==> src/rtl/fifo_arb_ctrl.sv <==
// fifo_arb_ctrl: round-robin write arbiter in front of a FIFO, plus a read
// sequencer that waits a programmable delay, pops one word, and holds it on
// a valid/ready output until it is taken.
//
// Read sequencer states:
//   state      | meaning
//   -----------+------------------------------------------------------------
//   ST_IDLE    | no read in flight; leaves when the FIFO reports data
//   ST_WAIT    | counting down rd_delay before the read
//   ST_READ    | one-cycle fifo_read_en strobe (skipped if FIFO went empty)
//   ST_CAPTURE | FIFO data valid this cycle; latched into out_data
//   ST_HOLD    | out_valid high, waiting for out_ready
module fifo_arb_ctrl #(
    parameter int NUM_REQ     = 4,
    parameter int DATA_WIDTH  = 4,
    parameter int DELAY_WIDTH = 4
) (
    input  logic                          clk,
    input  logic                          rst_n,
    input  logic [NUM_REQ-1:0]            req_valid,
    input  logic [NUM_REQ*DATA_WIDTH-1:0] req_data,
    output logic [NUM_REQ-1:0]            req_ready,
    output logic                          fifo_write_en,
    output logic [DATA_WIDTH-1:0]         fifo_data_in,
    input  logic                          fifo_full,
    input  logic                          fifo_empty,
    output logic                          fifo_read_en,
    input  logic [DATA_WIDTH-1:0]         fifo_data_out,
    input  logic [DELAY_WIDTH-1:0]        rd_delay,
    output logic                          out_valid,
    input  logic                          out_ready,
    output logic [DATA_WIDTH-1:0]         out_data,
    output logic [$clog2(NUM_REQ)-1:0]    grant_id
);

    localparam int GW = $clog2(NUM_REQ);

    typedef enum logic [2:0] {
        ST_IDLE,
        ST_WAIT,
        ST_READ,
        ST_CAPTURE,
        ST_HOLD
    } rd_state_t;

    logic [GW-1:0]          last_grant_q, last_grant_d;
    rd_state_t              state_q, state_d;
    logic [DELAY_WIDTH-1:0] cnt_q, cnt_d;
    logic                   out_valid_q, out_valid_d;
    logic [DATA_WIDTH-1:0]  out_data_q, out_data_d;

    logic [DATA_WIDTH-1:0]  req_word [NUM_REQ];

    // Unpack the flat requester data bus into one word per requester.
    for (genvar gi = 0; gi < NUM_REQ; gi++) begin : g_unpack
        assign req_word[gi] = req_data[gi*DATA_WIDTH +: DATA_WIDTH];
    end

    // Round-robin grant: search starts one past the last winner and wraps.
    always_comb begin
        logic          found;
        logic [GW-1:0] idx;
        req_ready     = '0;
        fifo_write_en = 1'b0;
        fifo_data_in  = '0;
        last_grant_d  = last_grant_q;
        found         = 1'b0;
        idx           = '0;
        if (!fifo_full) begin
            for (int k = 0; k < NUM_REQ; k++) begin
                idx = GW'((int'(last_grant_q) + 1 + k) % NUM_REQ);
                if (!found && req_valid[idx]) begin
                    found          = 1'b1;
                    req_ready[idx] = 1'b1;
                    fifo_write_en  = 1'b1;
                    fifo_data_in   = req_word[idx];
                    last_grant_d   = idx;
                end
            end
        end
    end

    // Read sequencer next-state, delay counter and output holding register.
    always_comb begin
        state_d      = state_q;
        cnt_d        = cnt_q;
        out_valid_d  = out_valid_q;
        out_data_d   = out_data_q;
        fifo_read_en = 1'b0;
        case (state_q)
            ST_IDLE: begin
                if (!fifo_empty) begin
                    if (rd_delay == '0) begin
                        state_d = ST_READ;
                    end else begin
                        cnt_d   = rd_delay;
                        state_d = ST_WAIT;
                    end
                end
            end
            ST_WAIT: begin
                cnt_d = cnt_q - DELAY_WIDTH'(1);
                // <= rather than == so a corrupted zero count cannot wrap.
                if (cnt_q <= DELAY_WIDTH'(1)) begin
                    cnt_d   = '0;
                    state_d = ST_READ;
                end
            end
            ST_READ: begin
                if (!fifo_empty) begin
                    fifo_read_en = 1'b1;
                    state_d      = ST_CAPTURE;
                end else begin
                    state_d = ST_IDLE;
                end
            end
            ST_CAPTURE: begin
                out_data_d  = fifo_data_out;
                out_valid_d = 1'b1;
                state_d     = ST_HOLD;
            end
            ST_HOLD: begin
                if (out_ready) begin
                    out_valid_d = 1'b0;
                    state_d     = ST_IDLE;
                end
            end
            default: begin
                state_d = ST_IDLE;
            end
        endcase
    end

    // State registers; reset parks the arbiter so requester 0 wins first.
    always_ff @(posedge clk or negedge rst_n) begin
        if (!rst_n) begin
            last_grant_q <= GW'(NUM_REQ - 1);
            state_q      <= ST_IDLE;
            cnt_q        <= '0;
            out_valid_q  <= 1'b0;
            out_data_q   <= '0;
        end else begin
            last_grant_q <= last_grant_d;
            state_q      <= state_d;
            cnt_q        <= cnt_d;
            out_valid_q  <= out_valid_d;
            out_data_q   <= out_data_d;
        end
    end

    assign grant_id  = last_grant_q;
    assign out_valid = out_valid_q;
    assign out_data  = out_data_q;

endmodule

==> config.mk <==
export PLATFORM = asap7
export DESIGN_NAME = fifo_arb_ctrl
export DESIGN_NICKNAME = d
export VERILOG_FILES = /design/src/rtl/fifo_arb_ctrl.sv
export SDC_FILE = /design/constraint.sdc
export NUM_CORES = 1
export LEC_CHECK = 0
export BUFFER_PORTS_ARGS = -buffer_cell BUFx4_ASAP7_75t_R
export CAP_MARGIN = 5
export CELL_PAD_IN_SITES_DETAIL_PLACEMENT = 0
export CELL_PAD_IN_SITES_GLOBAL_PLACEMENT = 1
export CORE_MARGIN = 1.2
export CORE_UTILIZATION = 25
export CORNER = WC
export CTS_CLUSTER_SIZE = 25
export DETAILED_ROUTE_END_ITERATION = 12
export PLACE_DENSITY = 0.65
export SYNTH_ARGS = -nofsm -noshare
export SYNTH_HDL_FRONTEND = slang
export SYNTH_SLANG_ARGS = --single-unit
==> constraint.sdc <==
# times in ps, capacitances in fF
create_clock -name clk -period 440 [get_ports clk]
set_input_delay 88 -clock clk [delete_from_list [all_inputs] [get_ports clk]]
set_output_delay 88 -clock clk [all_outputs]
set_load 3 [all_outputs]
==> asap7_excerpts/config.mk <==
# Some lines of asap7/config.mk
# A value set with ?= is a default, which the design's own settings replace.
export DONT_USE_CELLS          = *x1p*_ASAP7* *xp*_ASAP7*
export DONT_USE_CELLS          += SDF* ICG*
export IO_PLACER_H             ?= M4
export IO_PLACER_V             ?= M5
export PLACE_DENSITY ?= 0.60
export MIN_ROUTING_LAYER       ?= M2
export MIN_CLK_ROUTING_LAYER   ?= M4
export MAX_ROUTING_LAYER       ?= M7
==> asap7_excerpts/tech.lef <==
# Some lines of asap7/lef/asap7_tech_1x_201209.lef
LAYER M1
  TYPE ROUTING ;
  DIRECTION VERTICAL ;
  PITCH 0.036 ;
  WIDTH 0.018 ;
END M1
LAYER M2
  TYPE ROUTING ;
  DIRECTION HORIZONTAL ;
  WIDTH 0.018 ;
  PITCH 0.045 0.036 ;
END M2
LAYER M3
  TYPE ROUTING ;
  DIRECTION VERTICAL ;
  PITCH 0.036 ;
  WIDTH 0.018 ;
END M3
LAYER M4
  TYPE ROUTING ;
  DIRECTION HORIZONTAL ;
  PITCH 0.048 ;
  WIDTH 0.024 ;
END M4
LAYER M5
  TYPE ROUTING ;
  DIRECTION VERTICAL ;
  PITCH 0.048 ;
  WIDTH 0.024 ;
END M5
LAYER M6
  TYPE ROUTING ;
  DIRECTION HORIZONTAL ;
  PITCH 0.064 ;
  WIDTH 0.032 ;
END M6
LAYER M7
  TYPE ROUTING ;
  DIRECTION VERTICAL ;
  PITCH 0.064 ;
  WIDTH 0.032 ;
  TYPE ROUTING ;
  DIRECTION VERTICAL ;
END M7
# Some lines of asap7/lef/asap7sc7p5t_28_R_1x_220121a.lef
SITE asap7sc7p5t
  CLASS CORE ;
  SIZE 0.054 BY 0.270 ;
END asap7sc7p5t
==> asap7_excerpts/setRC.tcl <==
# Some lines of asap7/setRC.tcl
# kohm/um and fF/um, for estimates until the routed wires are extracted.
set_layer_rc -layer M2 -resistance 4.62311E-02 -capacitance 1.84542E-01
set_layer_rc -layer M3 -resistance 3.63251E-02 -capacitance 1.53955E-01
set_layer_rc -layer M4 -resistance 2.03083E-02 -capacitance 1.89434E-01
set_layer_rc -layer M5 -resistance 1.93005E-02 -capacitance 1.71593E-01
set_layer_rc -layer M6 -resistance 1.18619E-02 -capacitance 1.76146E-01
set_layer_rc -layer M7 -resistance 1.25311E-02 -capacitance 1.47030E-01
set_wire_rc -signal -resistance 3.23151E-02 -capacitance 1.73323E-01
set_wire_rc -clock -resistance 5.13971E-02 -capacitance 1.44549E-01
==> asap7_excerpts/cells.lib <==
/* Parts of the Liberty data used for synthesis and timing (excerpt, values as in the source). It
   holds, for a selection of cell families, the type with the most total area after synthesis of run
   1. Some cells of the worst setup path after layout of run 1 are included. Delay tables are given
   for some arcs of that path. Of an arc's conditions, only those that set its delay on the path are
   kept. The other tables are samples, cut to their first index points. Units and nominal
   conditions, the same in each file, are given once. Everything else is left out. */
/* asap7/lib/NLDM/asap7sc7p5t_AO_RVT_SS_nldm_211120.lib.gz */
library (asap7sc7p5t_AO_RVT_SS_nldm_211120) {
  delay_model : table_lookup;
  capacitive_load_unit (1,ff);
  leakage_power_unit : "1pW";
  time_unit : "1ps";
  voltage_unit : "1V";
  nom_temperature : 100;
  nom_voltage : 0.63;
  operating_conditions (PVT_0P63V_100C) {
    process : 1;
    temperature : 100;
    voltage : 0.63;
  }
  cell (AO21x1_ASAP7_75t_R) {
    area : 0.08748;
    leakage_power () {
      value : 1595.57;
    }
    pin (Y) {
      direction : output;
      function : "(A1 * A2) + (B)";
    }
    pin (A1) {
      direction : input;
      capacitance : 0.514506;
      rise_capacitance : 0.514506;
      fall_capacitance : 0.50706;
    }
    pin (A2) {
      direction : input;
      capacitance : 0.528252;
      rise_capacitance : 0.528014;
      fall_capacitance : 0.528252;
    }
    pin (B) {
      direction : input;
      capacitance : 0.529141;
      rise_capacitance : 0.525341;
      fall_capacitance : 0.529141;
    }
  }
}
/* asap7/lib/NLDM/asap7sc7p5t_INVBUF_RVT_SS_nldm_220122.lib.gz */
library (asap7sc7p5t_INVBUF_RVT_SS_nldm_211120) {
  lu_table_template (delay_template_7x7_x1) {
    variable_1 : input_net_transition;
    variable_2 : total_output_net_capacitance;
  }
  cell (BUFx4f_ASAP7_75t_R) {
    area : 0.11664;
    pin (Y) {
      direction : output;
      function : "A";
      timing () {
        related_pin : "A";
        timing_sense : positive_unate;
        timing_type : combinational;
        cell_fall (delay_template_7x7_x1) {
          index_1 ("5, 10, 20, 40, 80, 160, 320");
          index_2 ("2.88, 5.76, 11.52, 23.04, 46.08, 92.16, 184.32");
          values ( \
            "26.1504, 30.6915, 38.5073, 52.9436, 81.122, 137.164, 249.021", \
            "27.8293, 32.3854, 40.1994, 54.6388, 82.803, 138.869, 250.723", \
            "31.4615, 36.0107, 43.8242, 58.2815, 86.4843, 142.525, 254.375", \
            "38.3985, 42.9951, 50.8029, 65.0973, 93.2747, 149.293, 261.172", \
            "48.8847, 53.7715, 61.8424, 76.4233, 104.356, 160.37, 272.261", \
            "62.7543, 67.9813, 76.5821, 91.3971, 119.476, 175.221, 286.27", \
            "80.4485, 86.4202, 95.6443, 110.902, 139.19, 195.069, 306.917" \
          );
        }
      }
    }
    pin (A) {
      direction : input;
      capacitance : 0.948612;
      rise_capacitance : 0.948612;
      fall_capacitance : 0.947817;
    }
  }
}
/* asap7/lib/NLDM/asap7sc7p5t_OA_RVT_SS_nldm_211120.lib.gz */
library (asap7sc7p5t_OA_RVT_SS_nldm_211120) {
  lu_table_template (delay_template_7x7_x1) {
    variable_1 : input_net_transition;
    variable_2 : total_output_net_capacitance;
  }
  cell (OA211x2_ASAP7_75t_R) {
    area : 0.11664;
    leakage_power () {
      value : 2244.72;
    }
    pin (Y) {
      direction : output;
      function : "(A1 * B * C) + (A2 * B * C)";
      timing () {
        related_pin : "B";
        timing_sense : positive_unate;
        timing_type : combinational;
        when : "(A1 * A2 * C)";
        cell_fall (delay_template_7x7_x1) {
          index_1 ("5, 10, 20, 40, 80, 160, 320");
          index_2 ("1.44, 2.88, 5.76, 11.52, 23.04, 46.08, 92.16");
          values ( \
            "52.6754, 58.8834, 68.6641, 84.8274, 114.046, 170.411, 282.341", \
            "54.3689, 60.5942, 70.3764, 86.6268, 115.854, 172.225, 284.156", \
            "57.5715, 63.7942, 73.5612, 89.8033, 119.07, 175.448, 287.356", \
            "64.5959, 70.8144, 80.6286, 96.8584, 126.142, 182.533, 294.458", \
            "79.7972, 85.8514, 95.6142, 111.83, 141.093, 197.478, 309.389", \
            "105.545, 112.206, 122.343, 138.857, 168.102, 224.511, 336.308", \
            "141.372, 148.87, 160.256, 177.742, 207.79, 264.297, 376.009" \
          );
        }
      }
    }
    pin (A1) {
      direction : input;
      capacitance : 0.452518;
      rise_capacitance : 0.450054;
      fall_capacitance : 0.452518;
    }
    pin (A2) {
      direction : input;
      capacitance : 0.481403;
      rise_capacitance : 0.481403;
      fall_capacitance : 0.480953;
    }
    pin (B) {
      direction : input;
      capacitance : 0.364942;
      rise_capacitance : 0.364942;
      fall_capacitance : 0.359935;
    }
    pin (C) {
      direction : input;
      capacitance : 0.375156;
      rise_capacitance : 0.375156;
      fall_capacitance : 0.368269;
    }
  }
}
/* asap7/lib/NLDM/asap7sc7p5t_SEQ_RVT_SS_nldm_220123.lib */
library (asap7sc7p5t_SEQ_RVT_SS_nldm_220123) {
  power_lut_template (passive_power_template_7x1) {
    variable_1 : input_transition_time;
  }
  cell (DFFASRHQNx1_ASAP7_75t_R) {
    area : 0.37908;
    leakage_power () {
      value : 4004.39;
    }
    pin (QN) {
      direction : output;
      function : "IQN";
    }
    pin (CLK) {
      direction : input;
      capacitance : 0.433982;
      rise_capacitance : 0.433982;
      fall_capacitance : 0.433396;
      internal_power () {
        when : "(!D * !RESETN * !SETN * !QN)";
        rise_power (passive_power_template_7x1) {
          index_1 ("5, 10, 20");
          values ( \
            "0.212268, 0.210696, 0.208206" \
          );
        }
      }
    }
    pin (D) {
      direction : input;
      capacitance : 0.527811;
      rise_capacitance : 0.527811;
      fall_capacitance : 0.521693;
    }
    pin (RESETN) {
      direction : input;
      capacitance : 0.704025;
      rise_capacitance : 0.704025;
      fall_capacitance : 0.701066;
    }
    pin (SETN) {
      direction : input;
      capacitance : 1.02641;
      rise_capacitance : 1.02641;
      fall_capacitance : 1.0259;
    }
    ff (IQN,IQNN) {
      clear : "!SETN";
      clocked_on : "CLK";
      next_state : "!D";
      preset : "!RESETN";
    }
  }
}
/* asap7/lib/NLDM/asap7sc7p5t_SIMPLE_RVT_SS_nldm_211120.lib.gz */
library (asap7sc7p5t_SIMPLE_RVT_SS_nldm_211120) {
  cell (OR2x2_ASAP7_75t_R) {
    area : 0.08748;
    leakage_power () {
      value : 1874.86;
    }
    pin (Y) {
      direction : output;
      function : "(A) + (B)";
    }
    pin (A) {
      direction : input;
      capacitance : 0.473034;
      rise_capacitance : 0.464643;
      fall_capacitance : 0.473034;
    }
    pin (B) {
      direction : input;
      capacitance : 0.486821;
      rise_capacitance : 0.486821;
      fall_capacitance : 0.485815;
    }
  }
}
=== Use of the excerpt's cells after synthesis of run 1 ===
{| class="wikitable"
|+ Cells by type
! library cell !! number !! area of all instances (µm²)
|-
| DFFASRHQNx1 || 14 || 5.307
|-
| AO21x1 || 38 || 3.324
|-
| OA211x2 || 15 || 1.750
|-
| OR2x2 || 16 || 1.400
|-
| BUFx4f || 1 || 0.117
|-
| other types (29) || 160 || 15.936
|-
| total || 244 || 27.833
|}

=== Cell delays on the worst setup path of the routed design of run 1 ===
With extracted wires. A load is pins plus wire; the timer also models wire resistance, so a delay can differ from the table's value at that load.

* Kind: flip-flop to output port
* Launch clock arrival: 63.5 ps

{| class="wikitable"
|+ Arc by arc
! library cell !! arc !! transitions !! wire delay to the input (ps) !! slew at the input (ps) !! fanout !! load (fF) !! cell delay (ps)
|-
| DFFASRHQNx1 || CLK -> QN || rise -> fall || 0.0 || 42.5 || 3 || 3.09 || 118.5
|-
| BUFx6f || A -> Y || fall -> fall || 0.2 || 62.6 || 8 || 9.42 || 48.0
|-
| BUFx6f || A -> Y || fall -> fall || 1.2 || 26.4 || 3 || 1.71 || 29.6
|-
| OR2x2 || A -> Y || fall -> fall || 0.1 || 10.4 || 1 || 0.68 || 34.2
|-
| OA211x2 || B -> Y || fall -> fall || 0.1 || 13.6 || 1 || 0.57 || 51.8
|-
| AO21x1 || B -> Y || fall -> fall || 0.0 || 19.9 || 1 || 0.62 || 34.2
|-
| AO22x1 || A2 -> Y || fall -> fall || 0.1 || 14.1 || 1 || 1.02 || 41.6
|-
| AO211x2 || A2 -> Y || fall -> fall || 0.1 || 21.0 || 1 || 0.96 || 38.1
|-
| BUFx4f || A -> Y || fall -> fall || 0.0 || 15.4 || 1 || 3.22 || 30.1
|}

* Arrival time: 491.8 ps
* Data required time: 352.0 ps
* Setup slack: -139.8 ps

==> results of run 1 <==
-- critical path, stage by stage, from the launching register on --
cell	delay, ps
DFFASRHQNx1	118
BUFx6f	48
BUFx6f	30
OR2x2	34
OA211x2	52
AO21x1	34
AO22x1	42
AO211x2	38
BUFx4f	30
-- routing by layer --
| metal | share of wire [%] | up-vias |
|---|---|---|
| M4 | 7.8 | 38 |
| M7 | 0 | - |
| M5 | 3.9 | 0 |
| M6 | 0 | 0 |
| M3 | 49 | 163 |
| M2 | 40 | 1474 |
| M1 | - | 1083 |
-- worst max-delay path by stage --
stage	startpoint	endpoint	cells past startpoint
final	grant_id[1]	fifo_data_in[1]	8
after global routing	grant_id[1]	fifo_data_in[0]	7
after CTS	grant_id[1]	fifo_data_in[1]	8
after detailed placement	grant_id[0]	fifo_data_in[0]	7
after global placement	grant_id[0]	fifo_data_in[0]	7
after floorplan	grant_id[1]	fifo_data_in[0]	6
-- stage by stage --
step                      power (W)  setup slack (ps)
final                     0.0004463            -139.8
after global routing      0.0004660            -155.5
after CTS                 0.0004469            -140.6
after detailed placement  0.0003850            -78.37
after global placement    0.0003838            -76.82
after floorplan           0.0003131            -21.39
-- flip-flops by register name, indices dropped and copies added (netlist names) --
| name | flops |
|---|---|
| state_q | 3 |
| out_data | 4 |
| out_valid | 1 |
| cnt_q | 4 |
| grant_id | 2 |
-- cell type report --
type,instances,area (µm²),area share [%]
clock buffers,4,0.3937,0.9783
multi-input cells,183,19.29,47.93
inverters,21,0.9623,2.391
tie cells,14,0.6124,1.522
repair buffers,115,11.46,28.48
flip-flops and latches,14,5.307,13.19
well taps,76,2.216,5.507
-- repair_timing --
item,4_1_cts,5_1_grt
pin swaps,10,3
cloned,3,0
resized for setup,37,1
hold buffers,0,0
setup buffers,8,0
endpoints found under the setup margin,10,9
-- kinds of logic (layout without fill, tap and decap cells) --
logic type | after synthesis | after routing | synth area share [%]
compound gates | 104 | 104 | 43.22
simple gates | 78 | 78 | 25.41
buf+inv | 46 | 140 | 11.52
flops | 14 | 14 | 19.07
other cells | 1 | 14 | 0.1572
xor+xnor | 1 | 1 | 0.6286
-- cells in the final DEF (no fill, tap or decap), drive strengths merged, types with 2 or more instances in the layout --
| master | n |
|---|---|
| BUF | 119 |
| AO21 | 38 |
| INV | 21 |
| OR2 | 16 |
| OA211 | 15 |
| NAND2 | 15 |
| DFFASRHQN | 14 |
| TIEHI | 14 |
| OA21 | 12 |
| NOR2 | 10 |
| AND2 | 10 |
| AND3 | 10 |
| AOI21 | 8 |
| AO32 | 8 |
| AOI211 | 6 |
| OR4 | 6 |
| AND4 | 5 |
| AO22 | 4 |
| AO211 | 4 |
| OAI21 | 4 |
| OR3 | 3 |
| OR5 | 2 |
-- power by group --
group / internal (W) / leakage (nW) / total (W) / switching, W
logic: 0.000204 / 421 / 0.000361 / 0.000156
clock network: 0.0000114 / 6.13 / 0.0000216 / 0.0000102
registers: 0.0000493 / 32.3 / 0.0000641 / 0.0000148
==> out/results.tsv, run 1 <==
stage	metric	value	unit
cts	htreeDepth	1	
global_route	grt.total_usage	5.379	%
run_status	status	finished, violations left	
power	p_per_area	11090	nW/µm²
floorplan	initial_utilization	25.90	%
timing	fmax	1.725	GHz
layout	drive_gt1_share	51.85	%
drt	antenna_left	0	
drt	m3_length	362	µm
global_route	grt_first_pass_wirelength	1197	µm
timing	final-hold-violation-count	0	
timing	fin_crit_sh	131.8	%
floorplan	die_w	12.95	µm
synth	synth_common_cells	38 x AO21x1, 20 x INVx1, 16 x BUFx2, 16 x OR2x2	
synth	synth_area_leader_cell	DFFASRHQNx1	
timing	skew	4.365	ps
cts	cts_buffer_depth	2	
global_route	grt_max_degree	15	
floorplan	core_area	107.5	µm²
timing	worst_slew_pin_slew	121.3	ps
layout	diodes	0	
timing	max-slew-margin-rel	62.10	%
synth	synth_top_area_share	19.07	%
synth	yosys_register_bits	14	
global_route	m3_usage	10.86	%
cts	cts_tree	done	
cts	clkTransAtPathRegs	42	ps
layout	fin_nets	385	
placement	placement.io_buffers	49	
floorplan	die_h	12.95	µm
worst_setup_path	endpoint_kind	output port	
synth	syn_area_per_cell	0.1141	µm²
worst_setup_path	worst-endpoint-arrival	492	ps
synth	synthArstFlopShare	100.0	%
power	peakVddDrop	3775	µV
placement	place_area	37.88	µm²
global_route	grt_pass1_vias	2588	
worst_setup_path	r2r_end	grant_id[0]	
drt	viasPerCell	6.459	
worst_setup_path	worstPathRequired	352	ps
layout	nFillCells	544	
drt	drt_pass1_iterations	4	
floorplan	pin_count	50	
run_status	violations	negative setup slack	
synth	yosysMostFrequentCell	AO21x1	
placement	place_congestion	0.5760	
hold_path	hold_class	input pin to asynchronous set/reset pin	
synth	syn_inst	244	
placement	hpwl	579.2	µm
drt	avgRoutedWirePerCell	1.745	µm
timing	fin_ws	-139.8	ps
drt	wl_m2	296	µm
flow_run	maxCapViolCount	0	
layout	design_area	40.24	µm²
cts	cts_buffers	3	
worst_setup_path	critical_path_class	flop to output port	
synth	syn_area	27.83	µm²
synth	seq_area_frac_synth	19.07	%
synth	ys.flop_type	DFFASRHQNx1	
placement	place_inst	412	
timing	slew_viol_final	0	
global_route	grt_use_m2	12.29	%
floorplan	die_area	167.7	µm²
timing	hold_slack	23.28	ps
drt	first_iter_violations	56	
worst_setup_path	rrSetupSlack	-3	ps
synth	netlist_top_cells_area	DFFASRHQNx1 19%, AO21x1 12%, OA211x2 6.3%	
worst_setup_path	r2r.worst_path.cells	7	
worst_setup_path	rr_startpoint	grant_id[1]	
synth	ys_types	34	
drt	drc	0	
worst_setup_path	cp-start-kind	flop	
drt	wl_m4	58	µm
timing	layout_min_cycle_time	579.8	ps
cts	clock_sinks	14	
drt	routed_wl	745	µm
drt	via_count	2758	
layout	final_cells	427	
timing	rsz0062_at_grt	true	
global_route	overflow	0	
worst_setup_path	crit_fanout	8	
layout	area_growth	44.58	%
synth	yosysWarnings	1	
cts	clock_latency	63	ps
global_route	busiest_layer	M2	
global_route	grt.m4_usage	1.263	%
timing	setup_viol	9	
cts	root_buffer	BUFx2	
layout	finish.utilization	37.44	%
timing	tns	-858.4	ps
floorplan	rows	38	
power	p_leak	459.5	nW
Power figures use the tool's default switching activity.
==> inputs of run 2 (changes only) <==
--- a/config.mk
+++ b/config.mk
@@ -5,16 +5,17 @@
 export SDC_FILE = /design/constraint.sdc
 export NUM_CORES = 1
 export LEC_CHECK = 0
+export ABC_AREA = 1
 export BUFFER_PORTS_ARGS = -buffer_cell BUFx4_ASAP7_75t_R
 export CAP_MARGIN = 5
 export CELL_PAD_IN_SITES_DETAIL_PLACEMENT = 0
 export CELL_PAD_IN_SITES_GLOBAL_PLACEMENT = 1
-export CORE_MARGIN = 1.2
+export CORE_MARGIN = 1.5
 export CORE_UTILIZATION = 25
 export CORNER = WC
 export CTS_CLUSTER_SIZE = 25
 export DETAILED_ROUTE_END_ITERATION = 12
-export PLACE_DENSITY = 0.65
+export PLACE_DENSITY = 0.64
 export SYNTH_ARGS = -nofsm -noshare
 export SYNTH_HDL_FRONTEND = slang
 export SYNTH_SLANG_ARGS = --single-unit
==> run 2 against run 1 <==
Net effect: the run still ends with negative setup slack unresolved; final cell count grew 6.3%; synthesized cell count grew 8.2%; die area is 13% higher.
==> out/results.tsv, run 2 <==
stage	metric	value	unit	change
run_status	status	finished, violations left		
run_status	violations	negative setup slack		
synth	synth_top_area_share	18.21	%	-0.86 points
timing	fin_ws	-177.3	ps	-37.44 ps
synth	synthArstFlopShare	100.0	%	unchanged
worst_setup_path	worst-endpoint-arrival	529	ps	+37 ps
layout	fin_nets	410		+6.5%
synth	yosys_register_bits	14		unchanged
layout	drive_gt1_share	44.15	%	-7.7 points
synth	yosysMostFrequentCell	NOR2x1		
cts	clock_latency	70	ps	+7 ps
hold_path	hold_class	input pin to asynchronous set/reset pin		
power	peakVddDrop	3906	µV	+3.5%
power	finalPower	0.0006434	W	+44%
cts	htreeDepth	1		unchanged
worst_setup_path	cp-start-kind	flop		
synth	seq_area_frac_synth	18.21	%	-0.86 points
placement	placement.io_buffers	49		unchanged
placement	place_area	39.57	µm²	+4.5%
drt	routed_wl	729	µm	-2.1%
timing	layout_min_cycle_time	617.3	ps	+37.44 ps
drt	avgRoutedWirePerCell	1.606	µm	-8.0%
synth	yosysWarnings	1		unchanged
synth	ys.flop_type	DFFASRHQNx1		
timing	fmax	1.620	GHz	-6.1%
drt	drc	0		unchanged
timing	setup_viol	11		+2
flow_run	maxCapViolCount	0		unchanged
drt	first_iter_violations	22		-61%
worst_setup_path	critical_path_class	flop to output port		
floorplan	die_area	190.4	µm²	+13%
worst_setup_path	worstPathRequired	352	ps	about the same
worst_setup_path	endpoint_kind	output port		
global_route	grt.total_usage	4.604	%	-0.77 points
cts	clkTransAtPathRegs	28	ps	-14 ps
floorplan	die_h	13.80	µm	+6.5%
placement	hpwl	570.8	µm	-1.5%
layout	finish.utilization	37.82	%	+0.38 points
synth	netlist_top_cells_area	DFFASRHQNx1 18%, NOR2x1 13%, AOI21x1 9.2%		
floorplan	rows	39		+2.6%
floorplan	pin_count	50		unchanged
global_route	grt_first_pass_wirelength	1181	µm	-1.3%
timing	hold_slack	20.55	ps	-2.732 ps
cts	ctsHoldBuffers	0		unchanged
synth	syn_inst	264		+8.2%
timing	rsz0062_at_grt	true		
power	p_leak	484.5	nW	+5.4%
placement	pre_cts_ws	-108.7	ps	-30.30 ps
worst_setup_path	crit_fanout	8		unchanged
cts	cts_buffers	3		unchanged
timing	final-hold-violation-count	0		unchanged
synth	syn_area	29.15	µm²	+4.7%
timing	slew_viol_final	0		unchanged
timing	skew	3.458	ps	-0.9073 ps
drt	viasPerCell	5.828		-9.8%
layout	final_common_cell	BUFx4		
layout	design_area	42.79	µm²	+6.3%
synth	ys_types	31		-8.8%
synth	syn_area_per_cell	0.1104	µm²	-3.2%
layout	mostFrequentLayoutCells	44 x BUFx4, 41 x NOR2x1, 37 x BUFx2, 28 x AND2x2		
floorplan	core_area	113.2	µm²	+5.3%
drt	via_count	2646		-4.1%
layout	area_growth	46.83	%	
floorplan	die_w	13.80	µm	+6.5%
cts	cts_tree	done		
cts	cts_buffer_depth	2		unchanged
timing	fin_crit_sh	140.3	%	+8.5 points
global_route	overflow	0		unchanged
synth	synth_area_leader_cell	DFFASRHQNx1		
timing	max-slew-margin-rel	59.16	%	-2.9 points
global_route	grt_max_degree	17		+2
global_route	grt_pass1_vias	2448		-5.4%
placement	place_congestion	0.5183		-10%
drt	antenna_left	0		unchanged
layout	nFillCells	595		+9.4%
floorplan	initial_utilization	25.76	%	-0.14 points
cts	clock_sinks	14		unchanged
drt	drt_pass1_iterations	3		-1
timing	worst_slew_pin_slew	130.7	ps	+9.398 ps
power	p_per_area	15040	nW/µm²	+36%
cts	root_buffer	BUFx4		
layout	diodes	0		unchanged
synth	synth_common_cells	43 x NOR2x1, 28 x AND2x2, 26 x INVx1		
[run 2: cell types whose count changed after synthesis, sizes merged, moves of 8 or more]
cell   before  now
AND2       10   28
OA21       12    4
NOR2       10   47
INV        21   29
BUF        25   13
OA211      15    1
AO21       38   25
AOI21       8   23
OR2        16    1
AO32        8    0
OAI21       4   21
NAND3       0    8
NAND2      15   26
[run 2: logic make-up after synthesis]
kind of cell	share of synthesized area, %
simple gates	43.32
compound gates	28.31
buf+inv	8.904
flops	18.21
xor+xnor	1.101
other cells	0.1501
[run 2: routing by layer]
metal  vias to the layer above  global-route usage [%]  wire length [µm]
M1                        1067                       -                 -
M2                        1438                   10.87               312
M3                         106                   9.058               348
M4                          35                  0.9848                38
M5                           0                   1.432                30
M6                           0                       0                 0
M7                           -                       0                 0
[run 2: per-stage QoR]
step / setup TNS (ps) / std cells
CTS: -1623 / 450
finish: -1584 / 454
detailed placement: -963.1 / 434
global placement: -948.6 / 434
global route: -1785 / 454
floorplan: -711.3 / 277
[run 2: where the power goes]
group | switching [W] | total [W] | internal (W)
combinational | 0.000298 | 0.000557 | 0.000258
clock | 0.00000953 | 0.0000251 | 0.0000155
sequential | 0.0000107 | 0.0000618 | 0.0000511
[run 2: worst paths after layout]
path / startpoint / to / slack (ps) / depth (start not counted)
max: grant_id[0] / req_ready[0] / -177 / 11
min: rst_n / out_data[0] / 21 / 1
max reg2reg: grant_id[0] / grant_id[1] / -31 / 11
min reg2reg: cnt_q[3] / cnt_q[3] / 80 / 1
max in group asynchronous: rst_n / grant_id[0] / 378 / 1
min in group clk: fifo_data_out[0] / out_data[0] / 57 / 2
[run 2: worst max-delay path, cell delays in order (launching register included)]
cell and delay, ps:
DFFASRHQNx1 95, BUFx6f 44, NAND2x2 29, INVx3 19, NOR2x2 22, NOR2x2 23, OAI21x1 61, BUFx6f 59
NOR3x1 25, AOI21x1 24, AOI21x1 21, BUFx6f 32
[run 2: what timing repair did]
action	CTS	global route
setup buffers	10	3
cloned	3	1
endpoints found under the setup margin	13	14
pin swaps	24	5
resized for setup	40	8
[run 2: final cells by class]
type / count / area [µm²] / share of cell area, %
clock buffer: 4 / 0.4811 / 1.124
inverter: 29 / 1.414 / 3.305
multi-input combinational: 208 / 21.91 / 51.21
sequential: 14 / 5.307 / 12.40
tap: 78 / 2.274 / 5.315
tie: 14 / 0.6124 / 1.431
timing repair buffer: 107 / 10.79 / 25.21
==> inputs of run 3 (changes only) <==
--- a/config.mk
+++ b/config.mk
@@ -5,7 +5,6 @@
 export SDC_FILE = /design/constraint.sdc
 export NUM_CORES = 1
 export LEC_CHECK = 0
-export ABC_AREA = 1
 export BUFFER_PORTS_ARGS = -buffer_cell BUFx4_ASAP7_75t_R
 export CAP_MARGIN = 5
 export CELL_PAD_IN_SITES_DETAIL_PLACEMENT = 0
@@ -15,7 +14,8 @@
 export CORNER = WC
 export CTS_CLUSTER_SIZE = 25
 export DETAILED_ROUTE_END_ITERATION = 12
-export PLACE_DENSITY = 0.64
+export PLACE_DENSITY = 0.65
+export SETUP_SLACK_MARGIN = 10.0
 export SYNTH_ARGS = -nofsm -noshare
 export SYNTH_HDL_FRONTEND = slang
 export SYNTH_SLANG_ARGS = --single-unit
==> run 3 against run 2 <==
Net effect: the flow still finishes with violations (negative setup slack); core utilization is 1.5 points lower; count of clock-buffer cells in the layout stayed put; critical path depth is 4 lower; largest power group unchanged.
==> out/results.tsv, run 3 (synthesized netlist as in run 1, its figures left out) <==
stage	metric	value	unit	change
timing	skew	5.835	ps	+2.377 ps
timing	fmax	1.717	GHz	+6.0%
hold_path	hold_class	input pin to asynchronous set/reset pin		
layout	mostFrequentLayoutCells	43 x BUFx2, 43 x BUFx4, 38 x AO21x1, 19 x INVx1, 16 x OR2x2		
floorplan	pin_count	50		unchanged
worst_setup_path	endpoint_kind	output port		
worst_setup_path	cp-start-kind	flop		
timing	fin_ws	-142.5	ps	+34.76 ps
drt	antenna_left	0		unchanged
power	finalPower	0.0004264	W	-34%
cts	clock_sinks	14		unchanged
worst_setup_path	worstPathRequired	352	ps	about the same
layout	drive_gt1_share	51.16	%	+7.0 points
floorplan	die_h	13.55	µm	-1.8%
layout	nFillCells	547		-8.1%
drt	viasPerCell	6.369		+9.3%
timing	max-slew-margin-rel	61.67	%	+2.5 points
global_route	grt_max_degree	16		-1
drt	via_count	2675		+1.1%
timing	setup_viol	10		-1
flow_run	maxCapViolCount	0		unchanged
power	peakVddDrop	3599	µV	-7.9%
placement	hpwl	585.5	µm	+2.6%
power	p_leak	438.8	nW	-9.4%
drt	routed_wl	739	µm	+1.4%
drt	wl_m4	51	µm	+34%
timing	layout_min_cycle_time	582.5	ps	-34.76 ps
layout	fin_nets	378		-7.8%
drt	avgRoutedWirePerCell	1.760	µm	+9.6%
floorplan	rows	38		-2.6%
drt	drt_pass1_iterations	3		unchanged
worst_setup_path	crit_fanout	5		-3
global_route	grt_pass1_vias	2543		+3.9%
layout	area_growth	40.91	%	
run_status	status	finished, violations left		
drt	wl_m2	289	µm	-7.4%
placement	place_congestion	0.5283		+1.9%
global_route	overflow	0		unchanged
placement	placement.io_buffers	49		unchanged
worst_setup_path	critical_path_class	flop to output port		
layout	diodes	0		unchanged
worst_setup_path	worst-endpoint-arrival	495	ps	-35 ps
timing	slew_viol_final	0		unchanged
floorplan	core_area	108.0	µm²	-4.5%
timing	worst_slew_pin_slew	122.7	ps	-8.018 ps
timing	rsz0062_at_grt	true		
cts	htreeDepth	1		unchanged
floorplan	initial_utilization	25.76	%	about the same
cts	root_buffer	BUFx2		
worst_setup_path	crit_start	grant_id[1]		
timing	final-hold-violation-count	0		unchanged
floorplan	die_w	13.55	µm	-1.8%
worst_setup_path	rr_startpoint	grant_id[1]		
cts	clkTransAtPathRegs	45	ps	+17 ps
drt	first_iter_violations	67		+200%
cts	cts_buffer_depth	2		unchanged
timing	fin_crit_sh	132.4	%	-7.9 points
cts	ctsHoldBuffers	0		unchanged
global_route	grt_first_pass_wirelength	1169	µm	-1.0%
floorplan	die_area	183.6	µm²	-3.5%
cts	clock_latency	65	ps	-5 ps
drt	drc	0		unchanged
drt	m3_length	362	µm	+4.0%
run_status	violations	negative setup slack		
power	p_per_area	10870	nW/µm²	-28%
cts	cts_buffers	3		unchanged
timing	hold_slack	22.24	ps	+1.687 ps
cts	cts_tree	done		
global_route	grt.total_usage	4.834	%	+0.23 points
run 3: cell types whose count changed in the layout (fill, tap and decap cells not counted), moves of 14 or more:
cell / previous run / this run
NOR2x1: 41 / 10
AND2x2: 28 / 10
OAI21x1: 21 / 4
AOI21x1: 23 / 8
OR2x2: 1 / 16
AO21x1: 24 / 38
OA211x2: 1 / 15
run 3: cell type report:
| class | instances | area, µm² | area share (%) |
|---|---|---|---|
| clock buffers | 4 | 0.3937 | 1.004 |
| repair buffers | 108 | 10.40 | 26.51 |
| inverters | 21 | 0.9477 | 2.416 |
| tie cells | 14 | 0.6124 | 1.561 |
| well taps | 76 | 2.216 | 5.651 |
| multi-input cells | 183 | 19.35 | 49.33 |
| flip-flops and latches | 14 | 5.307 | 13.53 |
run 3: metal layers:
metal  global-route usage, %  part of all wire, %
M7                         0                    0
M6                         0                    0
M5                     1.752                  4.7
M4                     1.159                  6.9
M3                     9.960                   49
M2                     10.56                   39
run 3: path summary, 6_finish.rpt:
| path | cells past startpoint | to | slack, ps |
|---|---|---|---|
| worst max-delay path | 7 | fifo_data_in[2] | -143 |
| worst max register to register | 8 | grant_id[1] | -8 |
| max in group asynchronous | 1 | grant_id[1] | 372 |
| worst min-delay path | 1 | out_data[3] | 22 |
| min in group clk | 2 | out_data[3] | 59 |
| worst min register to register | 2 | cnt_q[3] | 105 |
run 3: per-stage QoR:
stage | TNS, ps | setup slack, ps | instance area (µm²) | cells | utilization [%]
detailed placement | -310.2 | -79.22 | 37.76 | 410 | 34.95
global placement | -308.6 | -78.51 | 37.76 | 410 | 34.95
finish | -749.6 | -142.5 | 39.22 | 420 | 36.30
floorplan | -76.69 | -21.39 | 28.45 | 257 | -
global route | -872.5 | -156.3 | 39.22 | 420 | 36.30
CTS | -854.5 | -150.4 | 38.90 | 417 | 36.01
run 3: report_power, final:
part | total, W | leakage (nW) | internal [W] | switching (W)
logic | 0.000340 | 400 | 0.000189 | 0.000151
registers | 0.0000645 | 32.3 | 0.0000493 | 0.0000151
clock network | 0.0000220 | 6.13 | 0.0000114 | 0.0000106
run 3: repair_timing:
action                                  in CTS  in global routing
gates resized for setup                     19                  7
gates cloned                                 0                  0
endpoints found under the setup margin       9                 12
setup buffers                                4                  6
pin swaps                                   10                  4
run 3: critical path, cell delays in order (launching register included):
cell	delay [ps]
DFFASRHQNx1	131
BUFx3	48
OR2x2	37
OR5x1	71
NAND2x2	35
OA211x2	45
AO211x2	36
BUFx6f	27
